The PDK used here is IHP SG13G2 with a modified .lib file: the timing, capacitance and power values were changed, while the .lef, .gds and wire RC files are unchanged. All results below are for the modified .lib, and differ from what the original PDK gives.

`config.mk`:
```
export PLATFORM = ihp-sg13g2
export DESIGN_NAME = uart_tx_fifo
export DESIGN_NICKNAME = d
export VERILOG_FILES = /design/src/rtl/uart_tx_fifo.sv
export SDC_FILE = /design/constraint.sdc
export NUM_CORES = 1
export LEC_CHECK = 0
export ABC_AREA = 1
export BUFFER_PORTS_ARGS = -buffer_cell sg13g2_buf_1
export CORE_ASPECT_RATIO = 1.4
export CORE_UTILIZATION = 50
export CTS_CLUSTER_DIAMETER = 30
export DETAILED_ROUTE_END_ITERATION = 16
export HOLD_SLACK_MARGIN = 0.12
export LIB_FILES = /design/modified/sg13g2_stdcell_typ_1p20V_25C.lib
export PLACE_DENSITY = 0.68
export SLEW_MARGIN = 5
export SYNTH_ARGS = -nofsm -noshare
export SYNTH_HDL_FRONTEND = slang
export SYNTH_SLANG_ARGS = --single-unit
```
`constraint.sdc`:
```
create_clock -name clk -period 1.8 [get_ports clk]
set_input_delay 0.36 -clock clk [delete_from_list [all_inputs] [get_ports clk]]
set_output_delay 0.36 -clock clk [all_outputs]
set_load 0.005 [all_outputs]
```
`src/rtl/uart_tx_fifo.sv`:
```
// rtl/uart_tx_fifo.sv - byte FIFO feeding an 8N1 UART transmitter
module uart_tx_fifo #(
    parameter int BIT_DIV = 868,
    parameter int FIFO_AW = 4
) (
    input  logic       clk,
    input  logic       reset,
    input  logic [7:0] tx_data,
    input  logic       tx_wr,
    output logic       tx_full,
    output logic       tx_empty,
    output logic       tx_busy,
    output logic       uart_tx
);

    localparam int DEPTH = 1 << FIFO_AW;
    localparam logic [FIFO_AW:0] DEPTH_CNT = (FIFO_AW + 1)'(DEPTH);
    localparam logic [15:0] TIMER_LAST = 16'(BIT_DIV - 1);

    typedef enum logic [1:0] {IDLE, START, DATA, STOP} state_t;

    state_t               state;
    state_t               state_next;
    logic [7:0]           mem [DEPTH];
    logic [FIFO_AW-1:0]   wr_ptr;
    logic [FIFO_AW-1:0]   rd_ptr;
    logic [FIFO_AW:0]     count;
    logic [15:0]          timer;
    logic [2:0]           bit_idx;
    logic [7:0]           shreg;
    logic                 push;
    logic                 pop;
    logic                 bit_end;

    assign tx_full  = (count == DEPTH_CNT);
    assign tx_empty = (count == '0);
    assign tx_busy  = (state != IDLE);
    assign bit_end  = (timer == TIMER_LAST);
    assign push     = tx_wr && !tx_full;

    always_comb begin
        state_next = state;
        pop        = 1'b0;
        case (state)
            IDLE: begin
                if (!tx_empty) begin
                    pop        = 1'b1;
                    state_next = START;
                end
            end
            START: begin
                if (bit_end) state_next = DATA;
            end
            DATA: begin
                if (bit_end && bit_idx == 3'd7) state_next = STOP;
            end
            STOP: begin
                // Reload straight from the stop bit so consecutive frames abut.
                if (bit_end) begin
                    if (!tx_empty) begin
                        pop        = 1'b1;
                        state_next = START;
                    end else begin
                        state_next = IDLE;
                    end
                end
            end
            default: state_next = IDLE;
        endcase
    end

    always_ff @(posedge clk) begin
        if (reset) state <= IDLE;
        else       state <= state_next;
    end

    always_ff @(posedge clk) begin
        if (push && !reset) mem[wr_ptr] <= tx_data;
    end

    always_ff @(posedge clk) begin
        if (reset) begin
            wr_ptr <= '0;
            rd_ptr <= '0;
            count  <= '0;
        end else begin
            if (push) wr_ptr <= wr_ptr + 1'b1;
            if (pop)  rd_ptr <= rd_ptr + 1'b1;
            case ({push, pop})
                2'b10:   count <= count + 1'b1;
                2'b01:   count <= count - 1'b1;
                default: count <= count;
            endcase
        end
    end

    // The line register follows the state one cycle later, giving write->start latency of two edges.
    always_ff @(posedge clk) begin
        if (reset) begin
            timer   <= '0;
            bit_idx <= '0;
            shreg   <= '0;
            uart_tx <= 1'b1;
        end else begin
            case (state)
                START:   uart_tx <= 1'b0;
                DATA:    uart_tx <= shreg[0];
                default: uart_tx <= 1'b1;
            endcase
            if (pop) begin
                shreg   <= mem[rd_ptr];
                timer   <= '0;
                bit_idx <= '0;
            end else if (state == IDLE) begin
                timer <= '0;
            end else begin
                timer <= bit_end ? 16'd0 : timer + 16'd1;
                if (state == DATA && bit_end) begin
                    shreg   <= {1'b0, shreg[7:1]};
                    bit_idx <= bit_idx + 3'd1;
                end
            end
        end
    end

endmodule
```
`ihp-sg13g2_excerpts/config.mk`:
```
# Excerpt of ihp-sg13g2/config.mk
# The design's config.mk overrides what is set with ?=.
export DONT_USE_CELLS += \
sg13g2_lgcp_1 \
sg13g2_sighold \
sg13g2_slgcp_1 \
sg13g2_dfrbp_2
export CORE_MARGIN ?= 17.5
export PLACE_DENSITY ?= 0.65
export MIN_ROUTING_LAYER    ?= Metal2
export MAX_ROUTING_LAYER    ?= Metal5
```
`ihp-sg13g2_excerpts/tech.lef`:
```
# Excerpt of ihp-sg13g2/lef/sg13g2_tech.lef
LAYER Metal1
  TYPE ROUTING ;
  DIRECTION HORIZONTAL ;
  PITCH 0.42 ;
  WIDTH 0.16 ;
END Metal1
LAYER Metal2
  TYPE ROUTING ;
  DIRECTION VERTICAL ;
  PITCH 0.48 ;
  WIDTH 0.20 ;
END Metal2
LAYER Metal3
  TYPE ROUTING ;
  DIRECTION HORIZONTAL ;
  PITCH 0.42 ;
  WIDTH 0.20 ;
END Metal3
LAYER Metal4
  TYPE ROUTING ;
  DIRECTION VERTICAL ;
  PITCH 0.48 ;
  WIDTH 0.20 ;
END Metal4
LAYER Metal5
  TYPE ROUTING ;
  DIRECTION HORIZONTAL ;
  PITCH 0.42 ;
  WIDTH 0.20 ;
END Metal5
# Excerpt of ihp-sg13g2/lef/sg13g2_stdcell.lef
SITE CoreSite
  CLASS CORE ;
  SIZE 0.48 BY 3.78 ;
END CoreSite
```
`ihp-sg13g2_excerpts/setRC.tcl`:
```
# Excerpt of ihp-sg13g2/setRC.tcl
# Resistance in kohm and capacitance in pF, per um of wire. Final timing uses extracted values instead.
set_layer_rc -layer Metal2 -resistance 2.53519E-03 -capacitance 1.69121E-04
set_layer_rc -layer Metal3 -resistance 1.54329E-03 -capacitance 1.82832E-04
set_layer_rc -layer Metal4 -resistance 6.31424E-04 -capacitance 1.66454E-04
set_layer_rc -layer Metal5 -resistance 6.84051E-04 -capacitance 8.57431E-05
set_wire_rc -signal -resistance 2.07259E-03 -capacitance 1.73072E-04
set_wire_rc -clock -resistance 2.48603E-03 -capacitance 1.44812E-04
```
`ihp-sg13g2_excerpts/modified/cells.lib`:
```
/* modified .lib (not the original values) */
/* An excerpt, not the whole library; the values are the modified ones that the flow read. Cells:
   for some kinds of gate, the type with the most instances after synthesis of the first run. Some
   cells of the worst setup path after layout of the first run are included. Some of that path's
   arcs have their delay table, with only the index points near the path's slews and loads. Further
   tables are examples, with their first few index points only. Other cells, attributes and tables
   are omitted. */
/* /design/modified/sg13g2_stdcell_typ_1p20V_25C.lib (modified) */
library (sg13g2_stdcell_typ_1p20V_25C) {
  delay_model : table_lookup;
  capacitive_load_unit (1,pf);
  leakage_power_unit : "1pW";
  time_unit : "1ns";
  voltage_unit : "1V";
  nom_voltage : 1.2;
  power_lut_template (POWER_7x7ds1) {
    variable_1 : input_transition_time;
    variable_2 : total_output_net_capacitance;
  }
  lu_table_template (TIMING_DELAY_7x7ds1) {
    variable_1 : input_net_transition;
    variable_2 : total_output_net_capacitance;
  }
  power_lut_template (passive_POWER_7x1ds1) {
    variable_1 : input_transition_time;
  }
  cell (sg13g2_a21oi_1) {
    area : 9.072;
    cell_leakage_power : 207.203;
    pin (Y) {
      direction : "output";
      function : "!((A1*A2)+B1)";
      timing () {
        related_pin : "A1";
        timing_sense : negative_unate;
        timing_type : combinational;
        cell_rise (TIMING_DELAY_7x7ds1) {
          index_1 ("0.0186, 0.0966");
          index_2 ("0.001, 0.0234");
          values ( \
            "0.064267, 0.244823", \
            "0.0995275, 0.289292" \
          );
        }
      }
      internal_power () {
        related_pin : "B1";
        rise_power (POWER_7x7ds1) {
          index_1 ("0.0186, 0.0966, 0.174");
          index_2 ("0.001, 0.0234, 0.039");
          values ( \
            "0.00262369, 0.00314717, 0.00309888", \
            "0.00255414, 0.00285601, 0.0029122", \
            "0.00273431, 0.00276645, 0.00283607" \
          );
        }
      }
    }
    pin (A1) {
      direction : "input";
      capacitance : 0.00232072;
    }
    pin (A2) {
      direction : "input";
      capacitance : 0.00234811;
    }
    pin (B1) {
      direction : "input";
      capacitance : 0.00221628;
    }
  }
  cell (sg13g2_and3_1) {
    area : 12.7008;
    cell_leakage_power : 183.328;
    pin (X) {
      direction : "output";
      function : "(A*B*C)";
      timing () {
        related_pin : "A";
        timing_sense : positive_unate;
        timing_type : combinational;
        cell_rise (TIMING_DELAY_7x7ds1) {
          index_1 ("0.0186, 0.0966");
          index_2 ("0.001, 0.0234, 0.039");
          values ( \
            "0.131255, 0.241642, 0.305828", \
            "0.177682, 0.288814, 0.353421" \
          );
        }
      }
    }
    pin (A) {
      direction : "input";
      capacitance : 0.00268786;
    }
    pin (B) {
      direction : "input";
      capacitance : 0.00266527;
    }
    pin (C) {
      direction : "input";
      capacitance : 0.00267383;
    }
  }
  cell (sg13g2_buf_1) {
    area : 7.2576;
    cell_leakage_power : 189.745;
    pin (X) {
      direction : "output";
      function : "A";
      timing () {
        related_pin : "A";
        timing_sense : positive_unate;
        timing_type : combinational;
        cell_rise (TIMING_DELAY_7x7ds1) {
          index_1 ("0.0186, 0.0966, 0.174, 0.3294");
          index_2 ("0.001, 0.0234");
          values ( \
            "0.0596411, 0.138378", \
            "0.0995692, 0.179074", \
            "0.124546, 0.204935", \
            "0.15949, 0.243245" \
          );
        }
      }
    }
    pin (A) {
      direction : "input";
      capacitance : 0.00251236;
    }
  }
  cell (sg13g2_dfrbpq_1) {
    area : 48.9888;
    cell_leakage_power : 541.147;
    pin (Q) {
      direction : "output";
      function : "IQ";
    }
    pin (CLK) {
      direction : "input";
      capacitance : 0.00207726;
      internal_power () {
        rise_power (passive_POWER_7x1ds1) {
          index_1 ("0.0186, 0.0966");
          values ( \
            "0.0114887, 0.0110869" \
          );
        }
      }
    }
    pin (D) {
      direction : "input";
      capacitance : 0.00106471;
    }
    pin (RESET_B) {
      direction : "input";
      capacitance : 0.00381499;
    }
    ff (IQ,IQN) {
      clear : "RESET_B'";
      clocked_on : "CLK";
      next_state : "D";
    }
  }
  cell (sg13g2_dfrbpq_2) {
    area : 50.8032;
    pin (Q) {
      direction : "output";
      function : "IQ";
      timing () {
        related_pin : "CLK";
        timing_sense : non_unate;
        timing_type : rising_edge;
        cell_rise (TIMING_DELAY_7x7ds1) {
          index_1 ("0.0186, 0.0966");
          index_2 ("0.001, 0.0468, 0.078");
          values ( \
            "0.231121, 0.330158, 0.39027", \
            "0.282939, 0.381963, 0.442029" \
          );
        }
      }
    }
    pin (CLK) {
      direction : "input";
      capacitance : 0.00208429;
    }
    pin (D) {
      direction : "input";
      capacitance : 0.00106746;
    }
    pin (RESET_B) {
      direction : "input";
      capacitance : 0.00384804;
    }
    ff (IQ,IQN) {
      clear : "RESET_B'";
      clocked_on : "CLK";
      next_state : "D";
    }
  }
  cell (sg13g2_inv_1) {
    area : 5.4432;
    cell_leakage_power : 73.7137;
    pin (Y) {
      direction : "output";
      function : "!(A)";
      timing () {
        related_pin : "A";
        timing_sense : negative_unate;
        timing_type : combinational;
        cell_rise (TIMING_DELAY_7x7ds1) {
          index_1 ("0.0186, 0.0966");
          index_2 ("0.001, 0.0234, 0.039");
          values ( \
            "0.0248833, 0.102725, 0.155046", \
            "0.0481984, 0.154129, 0.208534" \
          );
        }
      }
    }
    pin (A) {
      direction : "input";
      capacitance : 0.00212191;
    }
  }
  cell (sg13g2_nand2_1) {
    area : 7.2576;
    cell_leakage_power : 91.8075;
    pin (Y) {
      direction : "output";
      function : "!(A*B)";
    }
    pin (A) {
      direction : "input";
      capacitance : 0.00251076;
    }
    pin (B) {
      direction : "input";
      capacitance : 0.00259096;
    }
  }
  cell (sg13g2_nand2_2) {
    area : 10.8864;
    pin (Y) {
      direction : "output";
      function : "!(A*B)";
      timing () {
        related_pin : "A";
        timing_sense : negative_unate;
        timing_type : combinational;
        cell_fall (TIMING_DELAY_7x7ds1) {
          index_1 ("0.0186, 0.0966");
          index_2 ("0.001, 0.0468");
          values ( \
            "0.0444144, 0.205579", \
            "0.0778627, 0.271816" \
          );
        }
      }
    }
    pin (A) {
      direction : "input";
      capacitance : 0.00486471;
    }
    pin (B) {
      direction : "input";
      capacitance : 0.00497042;
    }
  }
  cell (sg13g2_nor2_1) {
    area : 7.2576;
    cell_leakage_power : 121.068;
    pin (Y) {
      direction : "output";
      function : "!(A+B)";
      internal_power () {
        related_pin : "B";
        rise_power (POWER_7x7ds1) {
          index_1 ("0.0186, 0.0966, 0.174");
          index_2 ("0.001, 0.0234, 0.039");
          values ( \
            "0.0027482, 0.00326222, 0.00326531", \
            "0.00264557, 0.00295059, 0.00299429", \
            "0.00283515, 0.00292338, 0.0029468" \
          );
        }
      }
    }
    pin (A) {
      direction : "input";
      capacitance : 0.00282783;
    }
    pin (B) {
      direction : "input";
      capacitance : 0.00271473;
    }
  }
  cell (sg13g2_nor2b_2) {
    area : 12.7008;
    pin (Y) {
      direction : "output";
      function : "!(A+!B_N)";
      timing () {
        related_pin : "B_N";
        timing_sense : positive_unate;
        timing_type : combinational;
        cell_rise (TIMING_DELAY_7x7ds1) {
          index_1 ("0.0186, 0.0966");
          index_2 ("0.001, 0.0468");
          values ( \
            "0.0793429, 0.216122", \
            "0.11775, 0.254648" \
          );
        }
      }
    }
    pin (A) {
      direction : "input";
      capacitance : 0.00527463;
    }
    pin (B_N) {
      direction : "input";
      capacitance : 0.00249284;
    }
  }
  cell (sg13g2_nor3_1) {
    area : 9.072;
    pin (Y) {
      direction : "output";
      function : "!(A+B+C)";
      timing () {
        related_pin : "A";
        timing_sense : negative_unate;
        timing_type : combinational;
        cell_fall (TIMING_DELAY_7x7ds1) {
          index_1 ("0.0186, 0.0966, 0.174");
          index_2 ("0.001, 0.0234");
          values ( \
            "0.0280809, 0.0794867", \
            "0.0595958, 0.12693", \
            "0.0782564, 0.163403" \
          );
        }
      }
    }
    pin (A) {
      direction : "input";
      capacitance : 0.00280021;
    }
    pin (B) {
      direction : "input";
      capacitance : 0.0028107;
    }
    pin (C) {
      direction : "input";
      capacitance : 0.00269585;
    }
  }
  cell (sg13g2_nor3_2) {
    area : 16.3296;
    pin (Y) {
      direction : "output";
      function : "!(A+B+C)";
      timing () {
        related_pin : "B";
        timing_sense : negative_unate;
        timing_type : combinational;
        cell_rise (TIMING_DELAY_7x7ds1) {
          index_1 ("0.0186, 0.0966, 0.174");
          index_2 ("0.001, 0.0468");
          values ( \
            "0.0653445, 0.272089", \
            "0.090136, 0.301473", \
            "0.104843, 0.327922" \
          );
        }
      }
    }
    pin (A) {
      direction : "input";
      capacitance : 0.00535651;
    }
    pin (B) {
      direction : "input";
      capacitance : 0.00534917;
    }
    pin (C) {
      direction : "input";
      capacitance : 0.00518182;
    }
  }
  cell (sg13g2_o21ai_1) {
    area : 9.072;
    cell_leakage_power : 191.226;
    pin (Y) {
      direction : "output";
      function : "!((A1+A2)*B1)";
      timing () {
        related_pin : "A1";
        timing_sense : negative_unate;
        timing_type : combinational;
        cell_rise (TIMING_DELAY_7x7ds1) {
          index_1 ("0.0186, 0.0966, 0.174");
          index_2 ("0.001, 0.0234");
          values ( \
            "0.10962, 0.366748", \
            "0.156371, 0.419892", \
            "0.18677, 0.465375" \
          );
        }
      }
    }
    pin (A1) {
      direction : "input";
      capacitance : 0.00276467;
    }
    pin (A2) {
      direction : "input";
      capacitance : 0.00273929;
    }
    pin (B1) {
      direction : "input";
      capacitance : 0.0026319;
    }
  }
  cell (sg13g2_tiehi) {
    area : 7.2576;
    cell_leakage_power : 60.3887;
    pin (L_HI) {
      direction : "output";
      function : "1";
    }
  }
  cell (sg13g2_xnor2_1) {
    area : 14.5152;
    cell_leakage_power : 296.046;
    pin (Y) {
      direction : "output";
      function : "!(A^B)";
      timing () {
        related_pin : "A";
        timing_sense : non_unate;
        timing_type : combinational;
        cell_rise (TIMING_DELAY_7x7ds1) {
          index_1 ("0.0186, 0.0966");
          index_2 ("0.001, 0.0234, 0.039");
          values ( \
            "0.0826821, 0.283351, 0.420047", \
            "0.124545, 0.332246, 0.469496" \
          );
        }
      }
    }
    pin (A) {
      direction : "input";
      capacitance : 0.00460987;
    }
    pin (B) {
      direction : "input";
      capacitance : 0.00417241;
    }
  }
}
```
# results with the modified .lib
# Word level (Yosys, flattened, before mapping)
# Memories as Yosys holds them, arrays and structs flattened. A register that Yosys moved wholly into a read port is not among the register bits.
# Cells that the tools add are included.
[totals] ff_bits=43 latchBits=0 ram_bits=128 mem_bits_ro=0 input_bits=11 output_inout_bits=4 wordCells=63 n_memories=1
[classes] n_addsub=6 multipliers=0 div=0 order_cmp=0 eq_ne=13 n_shift=0 mux=18 bitwise=1 n_reduce_logical=16
[memory_table] name="mem" depth=16 word_bits=8 read_ports=1 rd_clocked_by_memory_dff=1 wr=1 line="24" source="logic [7:0] mem [DEPTH];"
[ops] operator="2-to-1 mux 8 bit" n=3
[ops] operator="adder 16 x 1 -> 16 bit (second input constant)" n=1
[ops] operator="equality test 16 x 10 -> 1 bit (second input constant)" n=1
[ops] operator="!= test 2 bit (second input constant)" n=5
[ops] operator="one-hot mux 5 bit (2 select lines)" n=1
[ops] operator="adder 4 x 1 -> 4 bit (second input constant)" n=2
[ops] operator="2-to-1 mux 2 bit" n=4
[ops] operator="2-to-1 mux 4 bit" n=2
[ops] operator="one-hot mux 2 bit (4 select lines)" n=1
[ops] operator="equality test 2 bit (second input constant)" n=3
[ops] operator="nonzero test 2 bit" n=3
[ops] operator="adder 5 x 1 -> 5 bit (second input constant)" n=1
[ops] operator="equality test 5 bit (second input constant)" n=1
[ops] operator="zero test 5 bit" n=1
[ops] operator="2-to-1 mux 1 bit" n=5
[ops] operator="subtractor 5 x 1 -> 5 bit (second input constant)" n=1
[ops] operator="equality test 2 x 1 -> 1 bit (second input constant)" n=2
[ops] operator="logical AND 1 bit" n=4
[ops] operator="one-hot mux 1 bit (2 select lines)" n=2
[ops] operator="AND reduction 2 bit" n=2
[ops] operator="AND reduction 4 bit" n=1
[ops] operator="OR reduction 4 bit" n=1
[ops] operator="adder 3 x 1 -> 3 bit (second input constant)" n=1
[ops] operator="equality test 3 bit (second input constant)" n=1
[ops] operator="4 further kinds" n=5

# Logic depth before layout (Yosys ltp)
# Gate-level depths: netlist of the first run.
[depth] ltp_word=6 mapped_depth=16 mapped_depth_nobuf=15

# Worst setup path after synthesis of the first run
# No wires, ideal clock.
[synth_timing] kind="reg-to-reg" start="register timer[0]" end="register timer[15]" setup_time_ns=0.173 arrival_time_ns=1.404 t_required_ns=1.627 setup_slack_ns=0.223 stages_incl_launch_ff=11 path_buffers=0 synth_period_minus_slack_ns=1.577 cell_sequence="dfrbpq_1 nor2b_2 nand2_2 nor3_2 nand2_2 nor3_2 inv_4 nor4_2 nand2_2 nor4_1 nor3_2"
[synth_between] elab_chain_cells=4 elab_cells_between_ends=5 cone_classes="1 x add/sub; 1 x eq/ne; 2 x mux; 1 x reduce/logical"
[synth_rtl] item="from (decl)" line="28" source="logic [15:0] timer;"
[synth_rtl] item="from (signal assigned)" line="117" source="timer <= bit_end ? 16'd0 : timer + 16'd1;"
[synth_rtl] item="equality test 16 x 10 -> 1 bit" line="38" source="assign bit_end = (timer == TIMER_LAST);"
[synth_rtl] item="2-to-1 mux 1 bit" line="59" source="if (bit_end) begin"
[synth_rtl] item="one-hot mux 1 bit (2 select lines)" line="44" source="case (state)"
[synth_rtl] item="OR reduction 4 bit (no source line)"
# Several ways; a longest one is shown, not always the timed one.
# A chain may end at the register's enable or synchronous reset.

# Worst setup path in the final report of the first run
[layout_timing] start="register timer[0]" end="register timer[4]"
# The elaborated chain is that of the path after synthesis.

# Use of the excerpt's cells after synthesis of the first run
[synth_cells_by_type] lib_cell="nor2_1" n=329 total_area_um2=2387.8
[synth_cells_by_type] lib_cell="dfrbpq_1" n=175 total_area_um2=8573.0
[synth_cells_by_type] lib_cell="nor3_1" n=169 total_area_um2=1533.2
[synth_cells_by_type] lib_cell="a21oi_1" n=142 total_area_um2=1288.2
[synth_cells_by_type] lib_cell="inv_1" n=72 total_area_um2=391.9
[synth_cells_by_type] lib_cell="buf_1" n=38 total_area_um2=275.8
[synth_cells_by_type] lib_cell="nor3_2" n=6 total_area_um2=98.0
[synth_cells_by_type] lib_cell="nand2_1" n=5 total_area_um2=36.3
[synth_cells_by_type] lib_cell="xnor2_1" n=4 total_area_um2=58.1
[synth_cells_by_type] lib_cell="nand2_2" n=4 total_area_um2=43.5
[synth_cells_by_type] lib_cell="and3_1" n=2 total_area_um2=25.4
[synth_cells_by_type] lib_cell="nor2b_2" n=1 total_area_um2=12.7
[synth_cells_by_type] lib_cell="o21ai_1" n=1 total_area_um2=9.1
[synth_cells_by_type] lib_cell="tiehi" n=1 total_area_um2=7.3
[synth_cells_by_type] lib_cell="other types (14)" n=68 total_area_um2=758.4
[synth_cells_by_type] lib_cell="total" n=1017 total_area_um2=15498.6

# Cell delays on the worst setup path of the routed design of the first run
# Extracted parasitics: loads include the wires, and delays are computed at the effective capacitance, not at the whole load.
[layout_launch] kind="reg-to-reg" launch_clock_arrival_ns=0.4756
[layout_arcs] lib_cell="dfrbpq_2" pins="CLK->Q" edges="rise->rise" wire_delay_in_ns=0.0000 input_slew_ns=0.0317 fanout=4 load_pF=0.0150 cell_delay_ns=0.2699
[layout_arcs] lib_cell="nor2b_2" pins="B_N->Y" edges="rise->rise" wire_delay_in_ns=0.0002 input_slew_ns=0.0600 fanout=3 load_pF=0.0128 cell_delay_ns=0.1350
[layout_arcs] lib_cell="nand2_2" pins="A->Y" edges="rise->fall" wire_delay_in_ns=0.0001 input_slew_ns=0.0716 fanout=3 load_pF=0.0147 cell_delay_ns=0.1218
[layout_arcs] lib_cell="nor3_2" pins="B->Y" edges="fall->rise" wire_delay_in_ns=0.0002 input_slew_ns=0.0983 fanout=3 load_pF=0.0144 cell_delay_ns=0.1523
[layout_arcs] lib_cell="buf_1" pins="A->X" edges="rise->rise" wire_delay_in_ns=0.0001 input_slew_ns=0.1274 fanout=1 load_pF=0.0047 cell_delay_ns=0.1227
[layout_arcs] lib_cell="buf_1" pins="A->X" edges="rise->rise" wire_delay_in_ns=0.0000 input_slew_ns=0.0392 fanout=1 load_pF=0.0042 cell_delay_ns=0.0815
[layout_arcs] lib_cell="buf_1" pins="A->X" edges="rise->rise" wire_delay_in_ns=0.0000 input_slew_ns=0.0330 fanout=1 load_pF=0.0078 cell_delay_ns=0.0908
[layout_arcs] lib_cell="buf_1" pins="A->X" edges="rise->rise" wire_delay_in_ns=0.0001 input_slew_ns=0.0488 fanout=1 load_pF=0.0072 cell_delay_ns=0.0968
[layout_arcs] lib_cell="buf_1" pins="A->X" edges="rise->rise" wire_delay_in_ns=0.0001 input_slew_ns=0.0466 fanout=1 load_pF=0.0068 cell_delay_ns=0.0945
[layout_arcs] lib_cell="buf_1" pins="A->X" edges="rise->rise" wire_delay_in_ns=0.0001 input_slew_ns=0.0450 fanout=1 load_pF=0.0039 cell_delay_ns=0.0833
[layout_arcs] lib_cell="buf_1" pins="A->X" edges="rise->rise" wire_delay_in_ns=0.0000 input_slew_ns=0.0318 fanout=1 load_pF=0.0080 cell_delay_ns=0.0909
[layout_arcs] lib_cell="buf_1" pins="A->X" edges="rise->rise" wire_delay_in_ns=0.0001 input_slew_ns=0.0497 fanout=1 load_pF=0.0065 cell_delay_ns=0.0951
[layout_arcs] lib_cell="buf_1" pins="A->X" edges="rise->rise" wire_delay_in_ns=0.0001 input_slew_ns=0.0438 fanout=1 load_pF=0.0062 cell_delay_ns=0.0910
[layout_arcs] lib_cell="buf_1" pins="A->X" edges="rise->rise" wire_delay_in_ns=0.0001 input_slew_ns=0.0422 fanout=1 load_pF=0.0042 cell_delay_ns=0.0831
[layout_arcs] lib_cell="buf_1" pins="A->X" edges="rise->rise" wire_delay_in_ns=0.0000 input_slew_ns=0.0331 fanout=1 load_pF=0.0079 cell_delay_ns=0.0914
[layout_arcs] lib_cell="nor3_1" pins="A->Y" edges="rise->fall" wire_delay_in_ns=0.0001 input_slew_ns=0.0495 fanout=1 load_pF=0.0048 cell_delay_ns=0.0505
[layout_capture] arrival_time_ns=2.2274 t_required_ns=2.1110 setup_slack_ns=-0.1164

# results with the modified .lib
==> reports/metrics.cfg, run 1 <==
[worst_setup_path]
crit_arrival_ns = 2.23
r2r-start = timer[0]
rrSetupSlack_ns = -0.12
critPathLaunch = timer[0]
cp.required_ns = 2.11
cp-end-kind = register
critical_path_class = register to register
worstPathMaxFanout = 4
reg2reg_to = timer[4]
cp-endpoint = timer[4]
startpoint_type = register
r2r_cells = 15

[die]
initial_core_util_pct = 51.2
fp.coreArea_um2 = 30300
tap_cells = 0
row_count = 54
dieArea_um2 = 44700
die_w_um = 184
num_io_pins = 15
die_height_um = 243

[layout]
fin_area_um2 = 19200
syn_to_final_growth_pct = 23.8
stdcell_count = 1345
final_net_count = 1343
drive_gt1_share_pct = 11.2
antenna_cells = 0

[route]
first_pass_iters = 5
metal4WireLength_um = 1270
wl_metal3_um = 10800
routed_wl_um = 28300
drt-metal2-wl_um = 16200
vias = 7409
viasPerCell = 5.51
routedWlPerCell_um = 21.0
ant_nets = 0
remaining_drc_errors = 0
drt_iter0_drc = 407

[yosys]
ys_seq_area_share_pct = 55.3
synth_comb_area_leader = simple AND/OR/NAND/NOR gates
syn_area_per_cell_um2 = 15.2
muxShareOfSynthArea_pct = 0
synth_area_leaders = dfrbpq_1 55%, nor2_1 15%, nor3_1 9.9%, a21oi_1 8.3%, inv_1 2.5%
yosysUniqueCellTypes = 28
synth-compound-area-share_pct = 8.52
synth-simple-area-share_pct = 29.6
postSynthCellCount = 1017
synthFlopType = dfrbpq_1
netlist_area_um2 = 15500
synth_xor_area_share_pct = 0.468
synth_warnings = 1
yosys-top-cells-count = 329 x nor2_1, 175 x dfrbpq_1, 169 x nor3_1
ys_ff_latch = 175
yosysMostFrequentCell = nor2_1
synth.largest_area_cell = dfrbpq_1
synth_top_cell_area_share_pct = 55.3

[power]
p_seq_share_pct = 50.6
p_switching_uw = 2580
combPwrFrac_pct = 15.8
power.density_nw_per_um2 = 691
design_power_total_uw = 13300
swShare_pct = 19.5
p_int_uw = 10700
pwr-share-clk_pct = 33.6
power.leakage_uw = 0.913
vdd_ir_drop_max_uv = 7970

[placed_design]
globalplace.congestion = 0.465
place_area_um2 = 17200
port_buffers = 14
pre_cts_slack_ns = 0.0246
hpwl_um = 21100
placed_cells = 1252

[sta]
worst_slack_ns = -0.116
setup_violations = 1
hold_viol = 0
slew_violations = 0
rsz0062_at_grt = true
finalClockSkew_ns = 0.00724
tightest_slew_ns = 0.340
fin_crit_sh_pct = 106
maxSlewHeadroom_pct = 86.4
fmaxAchievable_ghz = 0.522
drv_fanout = 1
fin_crit_ns = 1.92
tns_ns = -0.116

[cts]
clock-sinks = 175
cts_tree = built
htree_levels = 5
cts.clk_slew.worst_paths_ns = 0.03
clock_path_buffers = 3
root_buffer = buf_8
cts_buffers = 49
insertion_delay_ns = 0.48

[global_routing]
grt_pass1_vias = 7107
grt_pass1_wl_um = 44900
grt_max_degree = 17
grtUsageTotal_pct = 8.72
antenna_found_initial = 0
overflow = 0

[status]
status = finished with violations
violations = max-fanout violations, negative setup slack

[min_path]
min_path_type = input pin to register

[run]
drv_cap = 0

logic make-up (layout without fill, tap and decap cells):
group / after synthesis / in the layout
AO/OA/AOI/OAI: 145 / 145
XOR/XNOR: 5 / 5
buffers and inverters: 133 / 287
flip-flops: 175 / 175
other: 1 / 175
AND/OR/NAND/NOR: 558 / 558
worst max-delay path: stages, from the launching register on:
cell	delay [ns]
dfrbpq_2	0.27
nor2b_2	0.14
nand2_2	0.12
nor3_2	0.15
buf_1	0.12
buf_1	0.08
buf_1	0.09
buf_1	0.10
buf_1	0.09
buf_1	0.08
buf_1	0.09
buf_1	0.10
buf_1	0.09
buf_1	0.08
buf_1	0.09
nor3_1	0.05
worst min path at each step:
stage / startpoint / endpoint / cells past startpoint
3_3_place_gp: timer[6] / timer[6] / 2
5_1_grt: tx_data[6] / mem[15][6] / 3
6_report: tx_data[6] / mem[15][6] / 3
4_1_cts: tx_data[6] / mem[15][6] / 3
2_1_floorplan: timer[0] / timer[0] / 1
3_5_place_dp: timer[0] / timer[0] / 1
state kept, by name (all words and copies together) (netlist names), named ones only:
register	flops
state	2
rd_ptr	4
count	5
bit_idx	3
wr_ptr	4
shreg	8
uart_tx	1
timer	16
mem	128
metrics by stage:
stage / hold WS (ns) / utilization [%]
floorplan: 0.343 / -
global placement: 0.373 / 56.9
detailed placement: 0.374 / 56.9
CTS: 0.139 / 62.2
global route: 0.159 / 63.4
finish: 0.148 / 63.4
power by group through the flow:
stage	Sequential (µW)	Clock, µW	Combinational, µW
floorplan	6660	0	1460
global placement	6730	0	1970
detailed placement	6750	0	1990
CTS	6700	4500	2010
global route	6760	4680	2370
finish	6700	4460	2100
layer usage:
metal	part of all wire, %	GRT usage, %
Metal5	0	0
Metal4	4.5	0.0602
Metal3	38	12.1
Metal2	57	24.1
cell type report:
type	instances	area, µm²
tie	175	1270
inverter	76	443
fill	1564	11100
sequential	175	8580
clock inverter	15	81.6
multi-input combinational	708	6070
timing repair buffer	147	1230
clock buffer	49	1500
what timing repair did:
| action | in CTS | in global routing |
|---|---|---|
| setup buffers | 0 | 29 |
| hold buffers | 0 | 0 |
| setup endpoints to repair | 3 | 143 |
| pin swaps | 0 | 15 |
| resized for setup | 1 | 34 |
cells in the final DEF, fill, tap and decap left out:
master / instances
nor2_1: 326
tiehi: 175
dfrbpq_1: 170
nor3_1: 165
a21oi_1: 142
buf_1: 110
inv_1: 79
buf_8: 39
buf_2: 29
nor2_2: 23
buf_16: 16
nor2b_1: 11
inv_2: 10
nor3_2: 10
nand2_2: 6
nor4_2: 5
dfrbpq_2: 5
xnor2_1: 4
nand2_1: 3
nor2b_2: 3
inv_4: 2
and3_1: 2
nor4_1: 2
buf_4: 2
o21ai_1: 1
xor2_1: 1
nand3_1: 1
a22oi_1: 1
a21o_1: 1
and2_1: 1
Power figures use the tool's default switching activity.
==> inputs of run 2 (changes only) <==
--- a/config.mk
+++ b/config.mk
@@ -5,7 +5,6 @@
 export SDC_FILE = /design/constraint.sdc
 export NUM_CORES = 1
 export LEC_CHECK = 0
-export ABC_AREA = 1
 export BUFFER_PORTS_ARGS = -buffer_cell sg13g2_buf_1
 export CORE_ASPECT_RATIO = 1.4
 export CORE_UTILIZATION = 50
@@ -13,7 +12,7 @@
 export DETAILED_ROUTE_END_ITERATION = 16
 export HOLD_SLACK_MARGIN = 0.12
 export LIB_FILES = /design/modified/sg13g2_stdcell_typ_1p20V_25C.lib
-export PLACE_DENSITY = 0.68
+export PLACE_DENSITY = 0.69
 export SLEW_MARGIN = 5
 export SYNTH_ARGS = -nofsm -noshare
 export SYNTH_HDL_FRONTEND = slang
# results with the modified .lib
==> reports/metrics.cfg, run 2 <==
[status]
status = finished with violations
violations = max-fanout violations, negative setup slack

[sta]
fmaxAchievable_ghz = 0.522
tightest_slew_ns = 0.377
fin_crit_sh_pct = 106
hold_slack_ns = 0.167
tns_ns = -1.19
finalClockSkew_ns = 0.00874
slew_violations = 0
rsz0062_at_grt = true
worst_slack_ns = -0.116
maxSlewHeadroom_pct = 85.0
hold_viol = 0
setup_violations = 23
drv_fanout = 1
fin_crit_ns = 1.92

[layout]
drive_gt1_share_pct = 11.2
antenna_cells = 0
utilization_pct = 63.5
final_cell_mix = 175 x tiehi, 170 x dfrbpq_1, 131 x mux2_1
layout_commonest_cell = tiehi
largest_reg_flops = 128
final_net_count = 923
syn_to_final_growth_pct = 24.1
reg_top3 = mem: 128 flops, timer: 16 flops, shreg: 8 flops
fin_area_um2 = 18600
top_register = mem

[cts]
cts_tree = built
root_buffer = buf_8
cts_buffers = 49
clock-sinks = 175
insertion_delay_ns = 0.48
htree_levels = 5
clock_path_buffers = 3
cts.clk_slew.worst_paths_ns = 0.03

[worst_setup_path]
cp_slowest_stage_delay_ns = 0.26
crit_slowest_cell = o21ai_1
path_cells = and2_1 > nand3_1 > o21ai_1 > buf_2 > nand2_2 > buf_2 > nand3_1 > nand4_1
cp.required_ns = 2.06
worstPathMaxFanout = 5
crit_arrival_ns = 2.18
critical_path_class = register to register
startpoint_type = register
cp-end-kind = register

[placed_design]
port_buffers = 14
globalplace.congestion = 0.453
hpwl_um = 17900
place_area_um2 = 16800

[power]
design_power_total_uw = 12500
vdd_ir_drop_max_uv = 5460
power.density_nw_per_um2 = 673
power.leakage_uw = 0.917

[yosys]
yosysUniqueCellTypes = 37
synth_area_leaders = dfrbpq_1 57%, mux2_1 16%, mux4_1 8.4%, nor2_1 2.3%, buf_1 2.1%
netlist_area_um2 = 15000
synth_warnings = 1
synthFlopType = dfrbpq_1
yosys-top-cells-count = 175 x dfrbpq_1, 131 x mux2_1, 48 x nor2_1
postSynthCellCount = 627
syn_area_per_cell_um2 = 23.9
yosysMostFrequentCell = dfrbpq_1
synth_top_cell_area_share_pct = 57.3
synth.largest_area_cell = dfrbpq_1
ys_seq_area_share_pct = 57.3
ys_ff_latch = 175

[die]
die_w_um = 181
dieArea_um2 = 43500
fp.coreArea_um2 = 29200
tap_cells = 0
initial_core_util_pct = 51.2
num_io_pins = 15
die_height_um = 240
row_count = 53

[route]
drt_iter0_drc = 239
wl_metal3_um = 9290
ant_nets = 0
vias = 5199
first_pass_iters = 4
routed.top_layer = Metal4
drt-metal2-wl_um = 14600
viasPerCell = 5.62
metal4WireLength_um = 207
routed_wl_um = 24100
remaining_drc_errors = 0
routedWlPerCell_um = 26.1

[min_path]
min_path_type = input pin to register

[global_routing]
antenna_found_initial = 0
overflow = 0
grt_pass1_wl_um = 38300
grt_max_degree = 17
grtUsageTotal_pct = 7.65
grt_pass1_vias = 5745

[run]
drv_cap = 0

run 2: cell count changes in the layout (fill, tap and decap cells not counted), moves of 22 or more:
cell     delta
mux4_1     +33
a21oi_1   -138
nor3_1    -154
mux2_1    +131
nor2_1    -283
buf_1      -23
buf_2      -22
inv_1      -54
run 2: cell type report:
class	instances	area [µm²]
clock buffers	49	1500
clock inverters	15	81.6
fillers	1405	10700
inverters	10	54.4
multi-input cells	380	5840
flip-flops and latches	175	8580
tie cells	175	1270
repair buffers	121	1240
run 2: layer usage:
layer	up-vias	global-route usage, %
Metal5	-	0
Metal1	2819	-
Metal4	0	0
Metal3	34	10.8
Metal2	2346	21.0
run 2: stage by stage:
step	std cells	worst slack [ns]
floorplan	801	0.0222
global placement	851	-0.0849
finish	925	-0.116
global route	925	-0.278
CTS	917	-0.0873
detailed placement	851	-0.0698
run 2: logic make-up (layout without fill, tap and decap cells):
group,Yosys count,count (layout),share of synthesized area [%]
compound gates,34,34,2.57
xor+xnor,27,27,2.62
buf+inv,71,195,3.94
flops,175,175,57.3
mux,164,164,24.3
other cells,1,175,0.0485
simple gates,155,155,9.30
run 2: worst max-delay path: cells and delay by family (launching register included):
kind	cells	cell delay [ns]
and+or+nand+nor	5	0.84
buffers and inverters	2	0.35
AOI/OAI and AO/OA	1	0.26
DFF	1	0.25
run 2: what timing repair did:
| item | CTS | global route |
|---|---|---|
| resized for setup | 4 | 18 |
| hold buffers | 0 | 0 |
| gates cloned | 0 | 0 |
| setup buffers | 2 | 9 |
| pin swaps | 6 | 11 |
| setup endpoints to repair | 34 | 153 |
run 2: final timing paths:
path | start | slack (ns) | cells past startpoint | to
worst max-delay path | timer[5] | -0.12 | 8 | count[2]
worst min-delay path | reset | 0.17 | 2 | wr_ptr[2]
worst max register to register | timer[5] | -0.12 | 8 | count[2]
worst min register to register | mem[14][5] | 0.43 | 1 | mem[14][5]
run 2: where the power goes:
part / switching [µW] / internal (µW)
clock: 1190 / 3250
sequential: 185 / 6110
combinational: 745 / 1030
==> inputs of run 3 (changes only) <==
--- a/config.mk
+++ b/config.mk
@@ -7,12 +7,12 @@
 export LEC_CHECK = 0
 export BUFFER_PORTS_ARGS = -buffer_cell sg13g2_buf_1
 export CORE_ASPECT_RATIO = 1.4
-export CORE_UTILIZATION = 50
+export CORE_UTILIZATION = 61
 export CTS_CLUSTER_DIAMETER = 30
 export DETAILED_ROUTE_END_ITERATION = 16
 export HOLD_SLACK_MARGIN = 0.12
 export LIB_FILES = /design/modified/sg13g2_stdcell_typ_1p20V_25C.lib
-export PLACE_DENSITY = 0.69
+export PLACE_DENSITY = 0.82
 export SLEW_MARGIN = 5
 export SYNTH_ARGS = -nofsm -noshare
 export SYNTH_HDL_FRONTEND = slang
# results with the modified .lib
==> reports/metrics.cfg, run 3 (synthesis gave the netlist of run 2 again) <==
[sta]
tightest_slew_ns = 0.313
fin_crit_ns = 1.97
hold_slack_ns = 0.163
hold_viol = 0
rsz0062_at_grt = true
slew_violations = 0
finalClockSkew_ns = 0.00885
drv_fanout = 1
fin_crit_sh_pct = 110
fmaxAchievable_ghz = 0.507
setup_violations = 37
worst_slack_ns = -0.172
maxSlewHeadroom_pct = 87.5

[cts]
insertion_delay_ns = 0.47
root_buffer = buf_8
cts_buffers = 49
clock_path_buffers = 3
cts_tree = built
cts.clk_slew.worst_paths_ns = 0.03
cts_hold_buf = 0
clock-sinks = 175
htree_levels = 5

[route]
viasPerCell = 5.90
first_pass_iters = 4
routedWlPerCell_um = 27.3
drt_iter0_drc = 270
vias = 5451
routed_wl_um = 25200
remaining_drc_errors = 0
ant_nets = 0

[power]
p_switching_uw = 2180
power.density_nw_per_um2 = 675
pwr-share-clk_pct = 35.3
combPwrFrac_pct = 14.8
swShare_pct = 17.3
p_seq_share_pct = 49.9
vdd_ir_drop_max_uv = 5860
p_int_uw = 10400
power.leakage_uw = 0.595

[min_path]
min_path_type = input pin to register
worstHoldStart = tx_data[7]
holdPathEnd = mem[3][7]
whs_path_depth = 2

[die]
row_count = 48
fp.coreArea_um2 = 24000
die_w_um = 167
tap_cells = 0
dieArea_um2 = 36900
initial_core_util_pct = 62.5
die_height_um = 220
num_io_pins = 15

[worst_setup_path]
reg2reg_to = count[3]
r2r-start = timer[7]
rrSetupSlack_ns = -0.17
critical_path_class = register to register
startpoint_type = register
r2r_cells = 7
cp.required_ns = 2.11
crit_arrival_ns = 2.28
cp-end-kind = register
worstPathMaxFanout = 7

[global_routing]
grt_pass1_vias = 5718
grt_max_degree = 17
overflow = 0
grt_pass1_wl_um = 39300
antenna_found_initial = 0
grtUsageTotal_pct = 9.29

[layout]
largest_reg_flops = 128
reg_top3 = mem: 128 flops, timer: 16 flops, shreg: 8 flops
top_register = mem
fillers = 836
utilization_pct = 78.0
drive_gt1_share_pct = 14.1
syn_to_final_growth_pct = 24.8
layout_commonest_cell = tiehi
final_cell_mix = 175 x tiehi, 170 x dfrbpq_1, 131 x mux2_1
antenna_cells = 0
stdcell_count = 924
final_net_count = 922

[status]
status = finished with violations
violations = max-fanout violations, negative setup slack

[placed_design]
hpwl_um = 17800
placed_cells = 849
pre_cts_slack_ns = -0.206
port_buffers = 14
globalplace.congestion = 0.451

[run]
drv_cap = 0

## run 3: cell types whose count changed in the layout (fill, tap and decap cells not counted), sizes merged
cell and delta:
buf -1
## run 3: power groups by stage
stage / Sequential, µW / Combinational [µW] / Clock [µW]
floorplan: 6270 / 1360 / 0
global placement: 6320 / 1550 / 0
detailed placement: 6340 / 1610 / 0
CTS: 6290 / 1710 / 4470
global route: 6330 / 2020 / 4640
finish: 6290 / 1870 / 4460
## run 3: per-layer routing
layer,vias up,global-route usage (%),routed length (µm)
Metal5,-,0,0
Metal4,0,0.0374,609
Metal3,105,12.1,9120
Metal2,2522,26.9,15500
Metal1,2824,-,-
## run 3: per-stage QoR
stage,TNS (ns),power [µW],area [µm²]
final,-3.65,12600,18700
after global routing,-9.31,13000,18700
after CTS,-1.52,12500,18400
after detailed placement,-2.45,7950,16800
after global placement,-1.55,7870,16800
after floorplan,0,7640,16200
## run 3: cell type report
| cell class | instances | area, µm² | area share (%) |
|---|---|---|---|
| repair buffers | 120 | 1230 | 6.59 |
| flip-flops and latches | 175 | 8580 | 45.9 |
| clock inverters | 15 | 81.6 | 0.437 |
| inverters | 10 | 54.4 | 0.291 |
| tie cells | 175 | 1270 | 6.80 |
| clock buffers | 49 | 1500 | 8.05 |
| multi-input cells | 380 | 5960 | 31.9 |
## run 3: repair_timing
item,in CTS,in global routing
pin swaps,10,24
setup buffers,1,11
setup endpoints to repair,33,139
gates resized for setup,10,44
## run 3: how the worst max path moves through the flow
stage,end,startpoint,slack (ns),cells past startpoint
finish,count[3],timer[7],-0.17,7
CTS,count[3],timer[10],-0.14,7
global placement,shreg[6],timer[7],-0.14,8
global route,count[3],timer[7],-0.29,7
detailed placement,shreg[6],timer[7],-0.21,8
floorplan,count[3],timer[10],0.02,8
## run 3: critical path, stage by stage, from the launching register on
cell and delay [ns]:
dfrbpq_1 0.24, or4_1 0.24, or3_1 0.19, o21ai_1 0.26, buf_2 0.20, and2_2 0.25
mux2_1 0.25, mux2_1 0.17
